File: config.mk
export PLATFORM = asap7
export DESIGN_NAME = button_event_decoder
export DESIGN_NICKNAME = d
export VERILOG_FILES = /design/src/rtl/button_event_decoder.sv
export SDC_FILE = /design/constraint.sdc
export NUM_CORES = 1
export LEC_CHECK = 0
export BUFFER_PORTS_ARGS = -buffer_cell BUFx2_ASAP7_75t_R
export CAP_MARGIN = 10
export CORE_MARGIN = 3
export CORE_UTILIZATION = 40
export CORNER = TC
export DETAILED_ROUTE_END_ITERATION = 7
export HOLD_SLACK_MARGIN = 15.0
export SLEW_MARGIN = 15
export SYNTH_ARGS = -nofsm -noshare
export SYNTH_HDL_FRONTEND = slang
export SYNTH_SLANG_ARGS = --single-unit
File: constraint.sdc
# times in ps, capacitances in fF
create_clock -name clk -period 534 [get_ports clk]
set_input_delay 26.7 -clock clk [delete_from_list [all_inputs] [get_ports clk]]
set_output_delay 26.7 -clock clk [all_outputs]
set_load 10 [all_outputs]
File: src/rtl/button_event_decoder.sv
// rtl/button_event_decoder.sv - classifies a debounced button level into click / double-click / long-press events
//
// Purpose:
//   Watches the debounced, clk-synchronous button level and reports user gestures.
//   A press shorter than LONG_CYCLES followed by a gap of GAP_CYCLES lows is a single
//   click. A re-press inside the gap turns it into a double click, reported when the
//   second press is released. A press held for LONG_CYCLES is a long press, and
//   long_held then stays up until the release is sampled.
//
// Ports:
//   clk            in   system clock, all logic on the rising edge
//   rst_n          in   synchronous reset, active low
//   button_pressed in   debounced button level, 1 = pressed
//   single_click   out  one-cycle pulse, single click recognised
//   double_click   out  one-cycle pulse, double click recognised
//   long_press     out  one-cycle pulse, long-press threshold reached
//   long_held      out  level, high from long_press until release is sampled
//   busy           out  level, gesture in progress (FSM not idle)

module button_event_decoder #(
  parameter int LONG_CYCLES = 50_000_000,
  parameter int GAP_CYCLES  = 12_500_000
) (
  input  logic clk,
  input  logic rst_n,
  input  logic button_pressed,
  output logic single_click,
  output logic double_click,
  output logic long_press,
  output logic long_held,
  output logic busy
);

  localparam int MAX_CYCLES = (LONG_CYCLES > GAP_CYCLES) ? LONG_CYCLES : GAP_CYCLES;
  localparam int CW         = $clog2(MAX_CYCLES) + 1;

  localparam logic [CW-1:0] LONG_CNT = CW'(LONG_CYCLES);
  localparam logic [CW-1:0] GAP_CNT  = CW'(GAP_CYCLES);
  localparam logic [CW-1:0] CNT_MAX  = '1;
  localparam logic [CW-1:0] CNT_ONE  = CW'(1);

  typedef enum logic [2:0] {
    IDLE      = 3'd0,
    PRESS1    = 3'd1,
    WAIT_GAP  = 3'd2,
    PRESS2    = 3'd3,
    LONG_HELD = 3'd4
  } state_t;

  state_t        state_q;
  logic [CW-1:0] cnt_q;
  logic [CW-1:0] cnt_d;
  logic          prev_q;
  logic          single_q;
  logic          double_q;
  logic          long_q;
  logic          held_q;
  logic          busy_q;

  // cnt_d is the count including the sample being taken on this edge, so a
  // compare against it fires on the edge that samples the N-th level.
  always_comb begin
    cnt_d = cnt_q;
    if (cnt_q != CNT_MAX) begin
      cnt_d = cnt_q + CNT_ONE;
    end
  end

  always_ff @(posedge clk) begin
    if (!rst_n) begin
      state_q  <= IDLE;
      cnt_q    <= '0;
      // Treat the pre-reset level as high so a button held through reset
      // release is not seen as a fresh press.
      prev_q   <= 1'b1;
      single_q <= 1'b0;
      double_q <= 1'b0;
      long_q   <= 1'b0;
      held_q   <= 1'b0;
      busy_q   <= 1'b0;
    end else begin
      prev_q   <= button_pressed;
      single_q <= 1'b0;
      double_q <= 1'b0;
      long_q   <= 1'b0;

      case (state_q)
        IDLE: begin
          if (button_pressed && !prev_q) begin
            state_q <= PRESS1;
            cnt_q   <= CNT_ONE;
            busy_q  <= 1'b1;
          end
        end

        PRESS1: begin
          if (button_pressed) begin
            cnt_q <= cnt_d;
            if (cnt_d == LONG_CNT) begin
              long_q  <= 1'b1;
              held_q  <= 1'b1;
              state_q <= LONG_HELD;
            end
          end else begin
            state_q <= WAIT_GAP;
            cnt_q   <= CNT_ONE;
          end
        end

        WAIT_GAP: begin
          // A re-press wins over gap expiry when both land on the same edge.
          if (button_pressed) begin
            state_q <= PRESS2;
          end else if (cnt_d == GAP_CNT) begin
            single_q <= 1'b1;
            state_q  <= IDLE;
            busy_q   <= 1'b0;
          end else begin
            cnt_q <= cnt_d;
          end
        end

        PRESS2: begin
          if (!button_pressed) begin
            double_q <= 1'b1;
            state_q  <= IDLE;
            busy_q   <= 1'b0;
          end
        end

        LONG_HELD: begin
          if (!button_pressed) begin
            held_q  <= 1'b0;
            state_q <= IDLE;
            busy_q  <= 1'b0;
          end
        end

        default: begin
          state_q <= IDLE;
          held_q  <= 1'b0;
          busy_q  <= 1'b0;
        end
      endcase
    end
  end

  assign single_click = single_q;
  assign double_click = double_q;
  assign long_press   = long_q;
  assign long_held    = held_q;
  assign busy         = busy_q;

endmodule

File: asap7_excerpts/config.mk
# Excerpt of asap7/config.mk
# A value set with ?= is a default, which the design's own settings replace.
export DONT_USE_CELLS          = *x1p*_ASAP7* *xp*_ASAP7*
export DONT_USE_CELLS          += SDF* ICG*
export MIN_ROUTING_LAYER       ?= M2
export MIN_CLK_ROUTING_LAYER   ?= M4
export MAX_ROUTING_LAYER       ?= M7
File: asap7_excerpts/tech.lef
# Excerpt of asap7/lef/asap7_tech_1x_201209.lef
LAYER M1
  TYPE ROUTING ;
  DIRECTION VERTICAL ;
  PITCH 0.036 ;
  WIDTH 0.018 ;
END M1
LAYER M2
  TYPE ROUTING ;
  DIRECTION HORIZONTAL ;
  WIDTH 0.018 ;
  PITCH 0.045 0.036 ;
END M2
LAYER M3
  TYPE ROUTING ;
  DIRECTION VERTICAL ;
  PITCH 0.036 ;
  WIDTH 0.018 ;
END M3
LAYER M4
  TYPE ROUTING ;
  DIRECTION HORIZONTAL ;
  PITCH 0.048 ;
  WIDTH 0.024 ;
END M4
LAYER M5
  TYPE ROUTING ;
  DIRECTION VERTICAL ;
  PITCH 0.048 ;
  WIDTH 0.024 ;
END M5
LAYER M6
  TYPE ROUTING ;
  DIRECTION HORIZONTAL ;
  PITCH 0.064 ;
  WIDTH 0.032 ;
END M6
LAYER M7
  TYPE ROUTING ;
  DIRECTION VERTICAL ;
  PITCH 0.064 ;
  WIDTH 0.032 ;
  TYPE ROUTING ;
  DIRECTION VERTICAL ;
END M7
# Excerpt of asap7/lef/asap7sc7p5t_28_R_1x_220121a.lef
SITE asap7sc7p5t
  CLASS CORE ;
  SIZE 0.054 BY 0.270 ;
END asap7sc7p5t
File: asap7_excerpts/setRC.tcl
# Excerpt of asap7/setRC.tcl
# Resistance in kohm and capacitance in fF, per um of wire. Final timing uses extracted values instead.
set_layer_rc -layer M2 -resistance 4.62311E-02 -capacitance 1.84542E-01
set_layer_rc -layer M3 -resistance 3.63251E-02 -capacitance 1.53955E-01
set_layer_rc -layer M4 -resistance 2.03083E-02 -capacitance 1.89434E-01
set_layer_rc -layer M5 -resistance 1.93005E-02 -capacitance 1.71593E-01
set_layer_rc -layer M6 -resistance 1.18619E-02 -capacitance 1.76146E-01
set_layer_rc -layer M7 -resistance 1.25311E-02 -capacitance 1.47030E-01
set_wire_rc -signal -resistance 3.23151E-02 -capacitance 1.73323E-01
set_wire_rc -clock -resistance 5.13971E-02 -capacitance 1.44549E-01
File: asap7_excerpts/cells.lib
/* An excerpt, not the whole library; the values are those that the flow read. Cells: for some kinds
   of gate, the type with the most total area after synthesis (run 1). Some cells of the worst setup
   path after layout (run 1) are included. Delay tables are given for some arcs of that path, cut to
   the rows and columns near its slews and loads. The other tables are samples, cut to their first
   index points. All files have the units and conditions of the first. Other cells, attributes and
   tables are omitted. */
/* asap7/lib/NLDM/asap7sc7p5t_AO_RVT_TT_nldm_211120.lib.gz */
library (asap7sc7p5t_AO_RVT_TT_nldm_211120) {
  delay_model : table_lookup;
  capacitive_load_unit (1,ff);
  leakage_power_unit : "1pW";
  time_unit : "1ps";
  voltage_unit : "1V";
  nom_temperature : 25;
  nom_voltage : 0.7;
  operating_conditions (PVT_0P7V_25C) {
    process : 1;
    temperature : 25;
    voltage : 0.7;
  }
  lu_table_template (delay_template_7x7_x1) {
    variable_1 : input_net_transition;
    variable_2 : total_output_net_capacitance;
  }
  cell (AO21x1_ASAP7_75t_R) {
    area : 0.08748;
    pin (Y) {
      direction : output;
      function : "(A1 * A2) + (B)";
      timing () {
        related_pin : "A2";
        timing_sense : positive_unate;
        timing_type : combinational;
        cell_rise (delay_template_7x7_x1) {
          index_1 ("10, 20");
          index_2 ("0.72, 1.44, 2.88");
          values ( \
            "18.3292, 21.6238, 27.6304", \
            "21.2231, 24.5057, 30.5382" \
          );
        }
      }
    }
    pin (A1) {
      direction : input;
      capacitance : 0.556025;
    }
    pin (A2) {
      direction : input;
      capacitance : 0.57002;
    }
    pin (B) {
      direction : input;
      capacitance : 0.570737;
    }
  }
}
/* asap7/lib/NLDM/asap7sc7p5t_INVBUF_RVT_TT_nldm_220122.lib.gz */
library (asap7sc7p5t_INVBUF_RVT_TT_nldm_211120) {
  lu_table_template (delay_template_7x7_x1) {
    variable_1 : input_net_transition;
    variable_2 : total_output_net_capacitance;
  }
  cell (BUFx3_ASAP7_75t_R) {
    area : 0.08748;
    pin (Y) {
      direction : output;
      function : "A";
      timing () {
        related_pin : "A";
        timing_sense : positive_unate;
        timing_type : combinational;
        cell_fall (delay_template_7x7_x1) {
          index_1 ("80, 160");
          index_2 ("2.88, 5.76, 11.52");
          values ( \
            "39.3076, 43.3931, 50.3196", \
            "51.374, 55.7983, 62.9923" \
          );
        }
      }
    }
    pin (A) {
      direction : input;
      capacitance : 0.62959;
    }
  }
}
/* asap7/lib/NLDM/asap7sc7p5t_OA_RVT_TT_nldm_211120.lib.gz */
library (asap7sc7p5t_OA_RVT_TT_nldm_211120) {
  cell (OA211x2_ASAP7_75t_R) {
    area : 0.11664;
    leakage_power () {
      value : 158.446;
    }
    pin (Y) {
      direction : output;
      function : "(A1 * B * C) + (A2 * B * C)";
    }
    pin (A1) {
      direction : input;
      capacitance : 0.488092;
    }
    pin (A2) {
      direction : input;
      capacitance : 0.516908;
    }
    pin (B) {
      direction : input;
      capacitance : 0.393812;
    }
    pin (C) {
      direction : input;
      capacitance : 0.404454;
    }
  }
}
/* asap7/lib/NLDM/asap7sc7p5t_SEQ_RVT_TT_nldm_220123.lib */
library (asap7sc7p5t_SEQ_RVT_TT_nldm_220123) {
  lu_table_template (delay_template_7x7) {
    variable_1 : input_net_transition;
    variable_2 : total_output_net_capacitance;
  }
  power_lut_template (passive_power_template_7x1) {
    variable_1 : input_transition_time;
  }
  cell (DFFHQNx1_ASAP7_75t_R) {
    area : 0.2916;
    leakage_power () {
      value : 229.737;
    }
    pin (QN) {
      direction : output;
      function : "IQN";
      timing () {
        related_pin : "CLK";
        timing_sense : non_unate;
        timing_type : rising_edge;
        cell_fall (delay_template_7x7) {
          index_1 ("20, 40");
          index_2 ("2.88, 5.76");
          values ( \
            "63.9543, 76.3841", \
            "69.5821, 82.014" \
          );
        }
      }
    }
    pin (CLK) {
      direction : input;
      capacitance : 0.474736;
      internal_power () {
        when : "(!D * !QN)";
        fall_power (passive_power_template_7x1) {
          index_1 ("5, 10, 20");
          values ( \
            "0.573837, 0.570405, 0.564506" \
          );
        }
      }
    }
    pin (D) {
      direction : input;
      capacitance : 0.558822;
    }
    ff (IQN,IQNN) {
      clocked_on : "CLK";
      next_state : "!D";
    }
  }
}
/* asap7/lib/NLDM/asap7sc7p5t_SIMPLE_RVT_TT_nldm_211120.lib.gz */
library (asap7sc7p5t_SIMPLE_RVT_TT_nldm_211120) {
  lu_table_template (delay_template_7x7_x1) {
    variable_1 : input_net_transition;
    variable_2 : total_output_net_capacitance;
  }
  cell (AND3x2_ASAP7_75t_R) {
    area : 0.10206;
    pin (Y) {
      direction : output;
      function : "(A * B * C)";
      timing () {
        related_pin : "B";
        timing_sense : positive_unate;
        timing_type : combinational;
        cell_rise (delay_template_7x7_x1) {
          index_1 ("10, 20");
          index_2 ("1.44, 2.88");
          values ( \
            "29.0595, 33.2905", \
            "31.3807, 35.5937" \
          );
        }
      }
    }
    pin (A) {
      direction : input;
      capacitance : 0.590458;
    }
    pin (B) {
      direction : input;
      capacitance : 0.550805;
    }
    pin (C) {
      direction : input;
      capacitance : 0.584114;
    }
  }
  cell (OR4x1_ASAP7_75t_R) {
    area : 0.10206;
    leakage_power () {
      value : 88.8269;
    }
    pin (Y) {
      direction : output;
      function : "(A) + (B) + (C) + (D)";
      timing () {
        related_pin : "B";
        timing_sense : positive_unate;
        timing_type : combinational;
        cell_fall (delay_template_7x7_x1) {
          index_1 ("20, 40");
          index_2 ("5.76, 11.52");
          values ( \
            "59.2439, 78.9521", \
            "63.899, 83.5631" \
          );
        }
      }
    }
    pin (A) {
      direction : input;
      capacitance : 0.596175;
    }
    pin (B) {
      direction : input;
      capacitance : 0.551855;
    }
    pin (C) {
      direction : input;
      capacitance : 0.547777;
    }
    pin (D) {
      direction : input;
      capacitance : 0.567232;
    }
  }
}
# Word-level counts from Yosys, hierarchy flattened
# Index checks and enable logic that the tools add are counted.
# op_classes
mux,24
addsub,1
n_eq_ne,17
bitwise_logic,4
reduce_logical,13
# ops
cell,n
$mux W27,5
$pmux W27 S3,1
$add A27 B1 Y27 const B,1
$eq A27 B24 Y1 const B,1
$eq A27 B26 Y1 const B,1
$ne A27 B27 Y1 const B,1
$mux W3,6
$ne A2 B2 Y1 const B,8
$pmux W3 S4,1
$reduce_and A4 Y1,3
$mux W1,9
$eq A3 B2 Y1 const B,2
$ne A3 B3 Y1 const B,2
$reduce_or A3 Y1,2
$reduce_and A5 Y1,1
$not A1 Y1,4
$pmux W1 S4,1
$eq A3 B1 Y1 const B,1
$eq A3 B3 Y1 const B,1
$logic_not A3 Y1,1
$pmux W1 S3,1
$reduce_and A3 Y1,1
$reduce_bool A3 Y1,1
$reduce_and A2 Y1,1
3 further kinds,3
# word_totals
out_inout_bits,5
register_bits,36

# Logic depth before layout (Yosys ltp)
# Gate-level depths: netlist (run 1).
# depth
word_depth,6
ltp_mapped,14
depth_no_buf,9

# Worst setup path after synthesis (run 1)
# OpenSTA, ideal clock, no wires.
# synth_timing
kind,reg2reg
start,register cnt_q[4]
end,register cnt_q[4]
slack_ps,82.3
setup_ps,20.2
t_required_ps,513.8
arrival_time_ps,431.5
synth_period_minus_slack_ps,451.7
stages_incl_launch_ff,13
cell_sequence,DFFHQNx1 > OR5x1 > BUFx3 > OR3x2 > NAND2x1 > AND5x1 > AND5x1 > AO31x2 > AO21x1 > BUFx6f > BUFx6f > AO21x1 > AND3x2
# synth_via
elab_chain_len,5
# synth_rtl
item,line,source
"start, declared",51,logic [CW-1:0] cnt_q;
"start signal, assigned",98,cnt_q <= cnt_d;
"start signal, assigned",119,cnt_q <= cnt_d;
$add A27 B1 Y27 or $ne A27 B27 Y1 (tied branches),"65, 64",
$mux W27 *,64,if (cnt_q != CNT_MAX) begin
$eq A27 B24 Y1 or $mux W27 (tied branches),114,end else if (cnt_d == GAP_CNT) begin
$ne A2 B2 Y1 (no line) or $mux W27 (tied branches),--,
$reduce_and A4 Y1 (no line) or $pmux W27 S3 (tied branches),--,
# Mark *: on every way between the ends. The rest lies on a longest branch, timed or not. The select of a mux whose other input is x is not followed.
# A chain may end at the register's enable or synchronous reset.

# Worst setup path in the final report (run 1)
# layout_timing
start,register cnt_q[1]
end,register cnt_q[4]
# The elaborated chain is that of the path after synthesis.

# Use of the excerpt's cells after synthesis (run 1)
# synth_cell_usage
cell_type,n,area_um2
DFFHQNx1,36,10.498
OR4x1,21,2.143
OA211x2,18,2.100
AO21x1,19,1.662
BUFx3,3,0.262
AND3x2,1,0.102
types not in the excerpt (29),234,22.876
total,332,39.643

# Slew, load and delay along the final worst setup path (run 1)
# Loads are pin plus wire capacitance. Wire resistance can move a delay away from a plain table lookup.
# layout_launch
kind,reg2reg
launch_clk_at_ps,55.0
# layout_path_arcs
cell_type,pins,edges,wire_delay_in_ps,input_slew_ps,output_load_fF,arc_delay_ps,t_out_ps
DFFHQNx1,CLK to QN,rise to fall,0.0,38.9,3.97,73.8,128.8
OR5x1,B to Y,fall to fall,0.6,43.7,1.47,53.1,182.5
OR4x1,B to Y,fall to fall,0.2,22.1,10.96,75.2,257.9
BUFx3,A to Y,fall to fall,2.6,89.4,8.37,47.6,308.2
OAI21x1,A1 to Y,fall to rise,0.7,26.9,1.88,21.7,330.6
AND4x1,C to Y,rise to rise,0.1,26.9,0.66,32.8,363.5
AND5x1,E to Y,rise to rise,0.1,14.1,1.08,43.1,406.7
AO31x2,A3 to Y,rise to rise,0.1,19.6,1.78,24.7,431.5
AO21x1,A2 to Y,rise to rise,0.1,15.3,1.37,22.8,454.5
BUFx3,A to Y,rise to rise,0.1,16.8,19.33,40.8,495.4
AO21x1,B to Y,rise to rise,7.1,68.9,0.63,26.3,528.7
AND3x2,B to Y,rise to rise,0.0,12.9,0.64,27.4,556.1
# layout_capture
arrival_time_ps,556.2
t_required_ps,576.0
slack_ps,19.9

==> results by group, run 1 <==
Placement
  – Port buffer count: 7
  – Total cell area at the placement stage: 40.3 µm²
  – Placed cells: 390
  – RePlAce Congestion: 0.541
  – Final HPWL from detailed placement: 585 µm

Timing
  – Max frequency: 1950 MHz
  – Number of max-slew violations in the final report: 0
  – Share of the clock period used by the worst path after layout: 0.963
  – Max-Slew Margin vs Limit: 0.511
  – Least-Margin Pin Slew: 156 ps
  – Final hold violation count: 0
  – Setup tns final: 0 ps
  – Setup violation total in the final timing report: 0
  – Shortest clock period the worst path allows after layout: 514 ps
  – Final hold slack: 29.2 ps
  – Unrepaired setup endpoints after global routing: false
  – Layout Skew: 5.36 ps

Status
  – Status: completed

Global routing
  – Wire length of the first global-routing pass: 1.29 mm
  – Total routing resource utilization after global routing: 0.0386
  – Vias in the first global route: 2609
  – Largest net degree at the start of global routing: 44
  – Grt ovf: 0

Route
  – Max Used Layer: M5
  – Routed length on M2: 359 µm
  – WL M3: 381 µm
  – Total number of vias: 2992
  – Final routed wirelength across all metal layers: 817 µm
  – Iteration-0 DRC count of the detailed router: 30
  – Count of antenna-violating nets left after detailed routing: 0
  – Number of vias per cell after detailed routing: 7.50
  – Remaining routing DRC violations: 0
  – Post-DR wirelength/cell: 2.05 µm
  – Total length of routed M4 wires: 62 µm
  – First-pass iteration count of the detailed router: 3

Worst hold path
  – Startpoint of the worst hold path: button_pressed
  – Number of cells on the worst hold path: 4
  – Min-Delay Path Class: input pin to flip-flop
  – Hold endpoint: prev_q

Setup path
  – Worst r2r path cells: 11
  – Type of element capturing the critical path: flip-flop
  – Required @ worst endpoint: 576 ps
  – Crit Path Max Fanout: 24
  – End of the worst register-to-register path: cnt_q[4]
  – Register-to-Register Setup Slack: 20 ps
  – Signal arrival time at the worst endpoint: 556 ps
  – Startpoint kind of the worst setup timing path: flip-flop
  – Worst Path Class, Setup: flip-flop to flip-flop
  – Reg-to-reg startpoint: cnt_q[1]

CTS
  – Max Root-Sink Buffers: 2
  – Clock latency reported for the late side of the worst-skew pair: 55 ps
  – Number of CTS-inserted buffers: 5
  – Number of buffers inserted by post-CTS setup repair: 0
  – Maximum level of the CTS H-tree: 2
  – Clock root cell: BUFx2
  – TritonCTS clock tree: done
  – Clock transition at the registers of the reported paths: 39 ps
  – Count of clock tree sinks: 36

Synthesis
  – Number of warnings issued by yosys: 1
  – Fraction of registers with async set/reset: 0
  – Top post-synthesis cells by area: DFFHQNx1 (26%), OR4x1 (5.4%), OA211x2 (5.3%)
  – Sequential cell area fraction in the yosys report: 0.265
  – Net count after synthesis: 335
  – Post-synthesis register bit count: 36
  – Ys flop type: DFFHQNx1
  – Average footprint of a synthesized cell: 0.119 µm²
  – Cells after Synth: 332
  – Most area-hungry cell type in the Yosys netlist: DFFHQNx1
  – Synthesized cell area: 39.6 µm²
  – Fraction of post-synthesis cell area in the top cell type by area: 0.265
  – Number of library cell types mapped by synthesis: 35

Floorplan
  – Initial Utilization: 0.425
  – Total core area: 93.4 µm²
  – # IOs: 8
  – Vertical extent of the die: 16.0 µm
  – Total number of placement rows: 35
  – Die area: 255 µm²
  – Overall die width: 16.0 µm

Layout
  – Fraction of final layout cells with drive strength greater than 1: 0.310
  – Number of nets in the finished design: 331
  – Final non-filler cell total: 399
  – Util after Layout: 0.444
  – Antenna diode count: 0
  – Area delta synth->final: 4.56%
  – Final cell area excluding filler cells: 41.5 µm²

Power
  – Power density over the cells: 5490 nW/µm²
  – Leak: 0.0398 µW
  – Worst supply voltage drop on vdd: 1450 µV

Job
  – Count of maximum capacitance violations: 0
## worst max-delay path, stage by stage, from the launching register on
cell and delay (ps):
DFFHQNx1 74, OR5x1 53, OR4x1 75, BUFx3 48
OAI21x1 22, AND4x1 33, AND5x1 43, AO31x2 25
AO21x1 23, BUFx3 41, AO21x1 26, AND3x2 27
## cell families after synthesis
kind of cell           share of synthesized area
AO/OA/AOI/OAI                              0.259
XOR/XNOR                                  0.0533
buffers and inverters                      0.107
flip-flops                                 0.265
AND/OR/NAND/NOR                            0.316
## where the power goes
part | switching, µW | internal [µW] | total (µW) | leakage [µW]
clock | 29.5 | 36.6 | 66.1 | 0.00144
sequential | 5.46 | 84.7 | 90.2 | 0.00790
combinational | 44.0 | 27.2 | 71.2 | 0.0304
## layer usage
metal	track usage	vias up
M3	0.0722	152
M6	0	0
M7	0	-
M2	0.0964	1659
M1	-	1167
M5	0.00699	0
M4	0.0105	14
## synth_stat cells (4+ instances only)
| cell type | count |
|---|---|
| AND4x1 | 6 |
| OR4x1 | 21 |
| AOI21x1 | 4 |
| OAI21x1 | 16 |
| NOR2x1 | 10 |
| NAND2x1 | 15 |
| INVx1 | 36 |
| AO21x2 | 9 |
| AND2x2 | 8 |
| AND3x1 | 21 |
| BUFx2 | 20 |
| AO21x1 | 19 |
| NOR3x1 | 4 |
| DFFHQNx1 | 36 |
| OR3x1 | 22 |
| AND5x1 | 4 |
| OA21x2 | 16 |
| XNOR2x2 | 11 |
| OR2x2 | 9 |
| OA211x2 | 18 |
## layout make-up
class                   count  area [µm²]
well taps                  70        2.04
fillers                   496        51.9
repair buffers             17        1.37
inverters                  36        1.57
clock buffers               7        1.01
flip-flops and latches     36        10.5
clock inverters             1      0.0729
multi-input cells         232        24.9
## what timing repair did
action,in CTS,in global routing
resized for setup,0,0
hold buffers,1,0
hold endpoints to repair,1,0
## worst max path at each step
stage	slack, ps	cells past startpoint	to	startpoint
6_report	20	11	cnt_q[4]	cnt_q[1]
4_1_cts	25	11	cnt_q[4]	cnt_q[1]
2_1_floorplan	82	12	cnt_q[4]	cnt_q[4]
5_1_grt	7	11	cnt_q[4]	cnt_q[1]
3_3_place_gp	33	11	cnt_q[4]	cnt_q[4]
3_5_place_dp	28	11	cnt_q[4]	cnt_q[4]
## sequential cells by signal (all words and copies together) (netlist names)
signal,count
long_press,1
prev_q,1
long_held,1
busy,1
cnt_q,27
single_click,1
state_q,3
double_click,1
## per-stage QoR
stage	total power, µW	setup slack (ps)
3_3_place_gp	165	32.6
6_report	227	19.9
4_1_cts	228	25.4
2_1_floorplan	166	82.3
5_1_grt	236	7.20
3_5_place_dp	165	28.4
## cells in the final DEF, fill, tap and decap left out, types with 3 or more instances in the layout
| cell | netlist | layout |
|---|---|---|
| BUFx3 | 3 | 9 |
| OR2x2 | 9 | 9 |
| OR4x1 | 21 | 21 |
| NAND3x1 | 3 | 3 |
| AND3x1 | 21 | 21 |
| OAI21x1 | 16 | 16 |
| AND4x1 | 6 | 6 |
| AND2x2 | 8 | 8 |
| AND5x1 | 4 | 4 |
| OA21x2 | 16 | 16 |
| OA211x2 | 18 | 18 |
| INVx1 | 36 | 36 |
| AOI21x1 | 4 | 4 |
| XNOR2x2 | 11 | 11 |
| DFFHQNx1 | 36 | 36 |
| AO21x2 | 9 | 9 |
| OR3x1 | 22 | 22 |
| AO21x1 | 19 | 19 |
| NOR2x1 | 10 | 10 |
| NAND2x1 | 15 | 15 |
| NOR3x1 | 4 | 4 |
| BUFx2 | 20 | 13 |
Note: power is estimated with default switching activity, not from simulation.
==> inputs of run 2 (changes only) <==
==> constraint.sdc (replaced) <==
# times in ps, capacitances in fF
create_clock -name clk -period 430 [get_ports clk]
set_input_delay 21.5 -clock clk [delete_from_list [all_inputs] [get_ports clk]]
set_output_delay 21.5 -clock clk [all_outputs]
set_load 10 [all_outputs]
==> run 2 against run 1 <==
Effect of this change:
- the run now ends with setup timing unresolved
- sequential power increased by 24%
- via count increased by 7.4%
- hold slack got worse by 4.6 ps
- power increased by 19%
- critical path depth increased by 1
==> results by group, run 2 (synthesis gave the netlist of run 1 again) <==
Status
  – Status: finished, violations left
  – Violations in the final reports: setup timing

Timing
  – Number of max-slew violations in the final report: 0 (unchanged)
  – Setup violation total in the final timing report: 14 (+14)
  – Least-Margin Pin Slew: 143 ps (-13.4 ps)
  – Final WS setup: -7.95 ps (-27.8 ps)
  – Layout Skew: 5.88 ps (+0.518 ps)
  – Unrepaired setup endpoints after global routing: true
  – Share of the clock period used by the worst path after layout: 1.02 (+0.0557)
  – Max frequency: 2280 MHz (+17%)
  – Shortest clock period the worst path allows after layout: 438 ps (-76.2 ps)
  – Max-Slew Margin vs Limit: 0.553 (+0.0418)
  – Final hold violation count: 0 (unchanged)

Layout
  – Register with the most flip-flops: cnt_q
  – Count of filler cells inserted in the layout: 485 (-2.2%)
  – Commonest cells after routing, fill and taps aside: BUFx3 (50), INVx1 (36), DFFHQNx1 (36)
  – Area of the multi-input gates: 25.1 µm² (+0.76%)
  – Fraction of final layout cells with drive strength greater than 1: 0.403 (+0.0932)
  – Antenna diode count: 0 (unchanged)
  – Util after Layout: 0.493 (+0.0492)
  – Most common cell after layout, fill and taps aside: BUFx3
  – Max reg flops: 27 (unchanged)
  – Area delta synth->final: 16.1%
  – Register Area: 10.5 µm² (unchanged)
  – Biggest regs: cnt_q x27, state_q x3
  – Number of nets in the finished design: 380 (+15%)
  – Final cell area excluding filler cells: 46.0 µm² (+11%)

Route
  – Count of antenna-violating nets left after detailed routing: 0 (unchanged)
  – Total length of routed M4 wires: 67 µm (+8.1%)
  – Total number of vias: 3212 (+7.4%)
  – First-pass iteration count of the detailed router: 6 (+3)
  – Final routed wirelength across all metal layers: 873 µm (+6.9%)
  – Post-DR wirelength/cell: 1.95 µm (-4.6%)
  – Remaining routing DRC violations: 0 (unchanged)
  – Routed length on M2: 368 µm (+2.5%)
  – Iteration-0 DRC count of the detailed router: 61 (+100%)
  – WL M3: 424 µm (+11%)
  – Max Used Layer: M5
  – Number of vias per cell after detailed routing: 7.19 (-4.2%)

CTS
  – Number of CTS-inserted buffers: 5 (unchanged)
  – Clock root cell: BUFx2
  – Count of clock tree sinks: 36 (unchanged)
  – Clock latency reported for the late side of the worst-skew pair: 54 ps (about the same)
  – Maximum level of the CTS H-tree: 2 (unchanged)
  – Max Root-Sink Buffers: 2 (unchanged)
  – Clock transition at the registers of the reported paths: 34 ps (-5 ps)
  – TritonCTS clock tree: done

Power
  – Overall Power: 271 µW (+19%)
  – Power density over the cells: 5890 nW/µm² (+7.3%)
  – Leak: 0.0510 µW (+28%)
  – Worst supply voltage drop on vdd: 1730 µV (+19%)

Placement
  – Port buffer count: 7 (unchanged)
  – Final HPWL from detailed placement: 649 µm (+11%)
  – RePlAce Congestion: 0.564 (+4.3%)
  – Total cell area at the placement stage: 44.3 µm² (+9.9%)

Global routing
  – Total routing resource utilization after global routing: 0.0412 (+0.00263)
  – Largest net degree at the start of global routing: 44 (unchanged)
  – Vias in the first global route: 2770 (+6.2%)
  – Grt ovf: 0 (unchanged)
  – Wire length of the first global-routing pass: 1.38 mm (+6.7%)

Worst hold path
  – Hold endpoint: prev_q
  – Number of cells on the worst hold path: 4 (unchanged)
  – Min-Delay Path Class: input pin to flip-flop
  – Startpoint of the worst hold path: button_pressed

Setup path
  – Register-to-Register Setup Slack: -8 ps (-28 ps)
  – End of the worst register-to-register path: state_q[0]
  – Required @ worst endpoint: 482 ps (-94 ps)
  – Startpoint kind of the worst setup timing path: flip-flop
  – Worst Path Class, Setup: flip-flop to flip-flop
  – Crit Path Max Fanout: 8 (-67%)
  – Signal arrival time at the worst endpoint: 490 ps (-66 ps)
  – Worst r2r path cells: 12 (+1)
  – Type of element capturing the critical path: flip-flop
  – Reg-to-reg startpoint: cnt_q[4]

Floorplan
  – Vertical extent of the die: 16.0 µm (unchanged)
  – Initial Utilization: 0.425 (unchanged)
  – # IOs: 8 (unchanged)
  – Overall die width: 16.0 µm (unchanged)
  – Total core area: 93.4 µm² (unchanged)
  – Die area: 255 µm² (unchanged)
  – Total number of placement rows: 35 (unchanged)

Job
  – Count of maximum capacitance violations: 0 (unchanged)
run 2: cell types whose count changed in the layout (fill, tap and decap cells not counted), sizes merged:
cell and delta:
BUF +49, INV -1
run 2: what timing repair did:
item | in CTS | in global routing
resized for setup | 5 | 2
hold endpoints to repair | 1 | 0
hold buffers | 1 | 0
gates cloned | 1 | 0
endpoints found under the setup margin | 33 | 32
pin swaps | 1 | 8
setup buffers | 4 | 3
run 2: area by class of cell:
type	instances	area share
Clock buffer	7	0.0139
Inverter	36	0.0342
Multi-Input combinational cell	232	0.545
Sequential cell	36	0.228
Timing Repair Buffer	66	0.135
Tap cell	70	0.0443
run 2: how the worst max path moves through the flow:
| stage | from | endpoint | slack [ps] |
|---|---|---|---|
| floorplan | cnt_q[0] | cnt_q[4] | -18 |
| global placement | cnt_q[2] | state_q[0] | -15 |
| detailed placement | cnt_q[2] | state_q[0] | -15 |
| CTS | cnt_q[4] | state_q[0] | -3 |
| global route | cnt_q[4] | cnt_q[6] | -18 |
| finish | cnt_q[4] | state_q[0] | -8 |
run 2: metrics by stage:
step | worst slack (ps) | setup TNS (ps) | hold WS [ps] | cells
2_1_floorplan | -18.4 | -336 | 19.3 | 332
3_3_place_gp | -14.6 | -249 | 67.4 | 431
3_5_place_dp | -14.8 | -250 | 67.7 | 431
4_1_cts | -3.29 | -11.4 | 23.5 | 444
5_1_grt | -17.6 | -344 | 22.9 | 447
6_report | -7.95 | -56.2 | 24.6 | 447
run 2: layer usage:
layer	vias up	track usage
M1	1264	-
M2	1779	0.102
M3	159	0.0794
M4	10	0.0119
M5	0	0.00509
M6	0	0
M7	-	0
run 2: report_power, final:
group,internal (µW),switching (µW),leakage (µW)
registers,105,6.34,0.00790
logic,43.7,58.5,0.0424
clock network,23.9,33.4,0.000716
total,173,98.2,0.0510
run 2: critical path, cell delays in order (launching register included):
cell      delay, ps
DFFHQNx1         61
OR5x1            56
BUFx6f           26
OR3x2            43
BUFx6f           22
XNOR2x1          19
OR4x1            40
OR4x1            49
OR3x1            38
AOI221x1         20
BUFx3            25
NOR2x1           10
OA21x2           27
==> inputs of run 3 (changes only) <==
--- a/config.mk
+++ b/config.mk
@@ -6,12 +6,15 @@
 export NUM_CORES = 1
 export LEC_CHECK = 0
 export BUFFER_PORTS_ARGS = -buffer_cell BUFx2_ASAP7_75t_R
-export CAP_MARGIN = 10
+export CAP_MARGIN = 20
+export CELL_PAD_IN_SITES_DETAIL_PLACEMENT = 1
+export CELL_PAD_IN_SITES_GLOBAL_PLACEMENT = 1
 export CORE_MARGIN = 3
 export CORE_UTILIZATION = 40
 export CORNER = TC
 export DETAILED_ROUTE_END_ITERATION = 7
 export HOLD_SLACK_MARGIN = 15.0
+export PLACE_DENSITY_LB_ADDON = 0.1
 export SLEW_MARGIN = 15
 export SYNTH_ARGS = -nofsm -noshare
 export SYNTH_HDL_FRONTEND = slang
==> run 3 against run 2 <==
Effect of this change:
- the run still ends with setup timing unresolved
- global-route usage rose by 0.82 points
- maximum frequency decreased by 1.7%
- count of clock-buffer cells in the layout unchanged
==> results by group, run 3 (synthesis gave the netlist of run 1 again) <==
Placement
  – RePlAce Congestion: 0.544 (-3.5%)
  – Pre-CTS setup slack: -21.7 ps (-6.90 ps)
  – Final HPWL from detailed placement: 736 µm (+13%)
  – Placed cells: 431 (unchanged)
  – Port buffer count: 7 (unchanged)

Global routing
  – Wire length of the first global-routing pass: 1.62 mm (+18%)
  – Grt ovf: 0 (unchanged)
  – Largest net degree at the start of global routing: 43 (-2.3%)
  – Vias in the first global route: 3063 (+11%)
  – Total routing resource utilization after global routing: 0.0494 (+0.00820)

Power
  – Power density over the cells: 6500 nW/µm² (+10%)
  – Leak: 0.0545 µW (+6.9%)
  – Worst supply voltage drop on vdd: 1880 µV (+8.7%)

Layout
  – Count of filler cells inserted in the layout: 661 (+36%)
  – Register Area: 10.5 µm² (unchanged)
  – Most common cell after layout, fill and taps aside: BUFx3
  – Fraction of final layout cells with drive strength greater than 1: 0.428 (+0.0250)
  – Number of nets in the finished design: 392 (+3.2%)
  – Biggest regs: cnt_q x27, state_q x3
  – Commonest cells after routing, fill and taps aside: BUFx3 (57), INVx1 (36), DFFHQNx1 (36)
  – Final non-filler cell total: 460 (+2.9%)
  – Register with the most flip-flops: cnt_q
  – Util after Layout: 0.513 (+0.0203)
  – Antenna diode count: 0 (unchanged)
  – Area of the multi-input gates: 25.3 µm² (+0.87%)
  – Max reg flops: 27 (unchanged)
  – Area delta synth->final: 20.9%

CTS
  – Count of clock tree sinks: 36 (unchanged)
  – Max Root-Sink Buffers: 2 (unchanged)
  – Clock latency reported for the late side of the worst-skew pair: 57 ps (+3 ps)
  – Clock transition at the registers of the reported paths: 44 ps (+10 ps)
  – Number of CTS-inserted buffers: 5 (unchanged)
  – TritonCTS clock tree: done
  – Maximum level of the CTS H-tree: 2 (unchanged)
  – Clock root cell: BUFx2

Floorplan
  – Total core area: 93.4 µm² (unchanged)
  – Vertical extent of the die: 16.0 µm (unchanged)
  – Die area: 255 µm² (unchanged)
  – Total number of placement rows: 35 (unchanged)
  – Initial Utilization: 0.425 (unchanged)
  – # IOs: 8 (unchanged)
  – Overall die width: 16.0 µm (unchanged)

Timing
  – Share of the clock period used by the worst path after layout: 1.04 (+0.0179)
  – Final hold violation count: 0 (unchanged)
  – Unrepaired setup endpoints after global routing: true
  – Final hold slack: 15.0 ps (-9.59 ps)
  – Max frequency: 2240 MHz (-1.7%)
  – Setup violation total in the final timing report: 31 (+17)
  – Shortest clock period the worst path allows after layout: 446 ps (+7.69 ps)
  – Least-Margin Pin Slew: 165 ps (+22.2 ps)
  – Setup tns final: -327 ps (-270 ps)
  – Final WS setup: -15.6 ps (-7.69 ps)
  – Number of max-slew violations in the final report: 0 (unchanged)
  – Layout Skew: 7.75 ps (+1.86 ps)
  – Max-Slew Margin vs Limit: 0.484 (-0.0694)

Setup path
  – Worst setup path startpoint: cnt_q[0]
  – Reg-to-reg startpoint: cnt_q[0]
  – End point of the critical path: cnt_q[6]
  – Crit Path Max Fanout: 7 (-1)
  – Worst Path Class, Setup: flip-flop to flip-flop
  – Type of element capturing the critical path: flip-flop
  – Worst r2r path cells: 12 (unchanged)
  – Register-to-Register Setup Slack: -16 ps (-8 ps)
  – Required @ worst endpoint: 473 ps (-9 ps)
  – Startpoint kind of the worst setup timing path: flip-flop
  – Signal arrival time at the worst endpoint: 489 ps (about the same)
  – End of the worst register-to-register path: cnt_q[6]

Route
  – Iteration-0 DRC count of the detailed router: 48 (-21%)
  – First-pass iteration count of the detailed router: 3 (-3)
  – Final routed wirelength across all metal layers: 1.05 mm (+21%)
  – Post-DR wirelength/cell: 2.29 µm (+17%)
  – Total number of vias: 3362 (+4.7%)
  – Remaining routing DRC violations: 0 (unchanged)
  – Count of antenna-violating nets left after detailed routing: 0 (unchanged)
  – Number of vias per cell after detailed routing: 7.31 (+1.7%)

Status
  – Status: finished, violations left
  – Violations in the final reports: setup timing

Worst hold path
  – Min-Delay Path Class: input pin to flip-flop

Job
  – Count of maximum capacitance violations: 0 (unchanged)
run 3: cell type report:
| class | count | share of cell area |
|---|---|---|
| clock buffers | 7 | 0.0210 |
| clock inverters | 1 | 0.00152 |
| inverters | 36 | 0.0328 |
| multi-input cells | 232 | 0.528 |
| flip-flops and latches | 36 | 0.219 |
| well taps | 70 | 0.0426 |
| repair buffers | 78 | 0.155 |
run 3: how the worst min path moves through the flow:
stage | from | to | depth (start not counted)
6_report | rst_n | cnt_q[0] | 4
5_1_grt | rst_n | cnt_q[0] | 4
4_1_cts | rst_n | cnt_q[0] | 4
3_5_place_dp | rst_n | cnt_q[0] | 3
3_3_place_gp | rst_n | cnt_q[0] | 3
2_1_floorplan | rst_n | prev_q | 1
run 3: critical path, stage by stage (launching register included):
cell and delay, ps:
DFFHQNx1 63, OR5x1 57, OR4x1 43, BUFx6f 24, BUFx12f 20, NOR3x2 20, AO21x1 26, AND5x1 43
AO31x2 24, AO21x2 38, BUFx6f 26, AND3x1 25, AO21x2 17
run 3: metrics by stage:
step | total power [µW] | cell area, µm²
floorplan | 209 | 39.9
global placement | 214 | 44.3
detailed placement | 215 | 44.3
CTS | 311 | 47.6
global route | 321 | 47.9
finish | 311 | 47.9
run 3: per-layer routing:
layer,wire length (µm),up-vias,GRT usage
M1,-,1288,-
M2,449,1897,0.119
M3,508,163,0.0989
M4,81,14,0.0114
M5,12,0,0.00747
M6,0,0,0
M7,0,-,0
run 3: timing repair:
action	4_1_cts	5_1_grt
hold endpoints to repair	2	0
hold buffers	2	0
gates resized for setup	17	2
pin swaps	12	8
gates cloned	4	0
setup buffers	12	3
setup endpoints to repair	31	32
run 3: power by group:
group / switching [µW] / internal (µW) / leakage, µW
clock: 39.0 / 45.5 / 0.00144
sequential: 4.31 / 105 / 0.00790
combinational: 66.1 / 51.4 / 0.0452
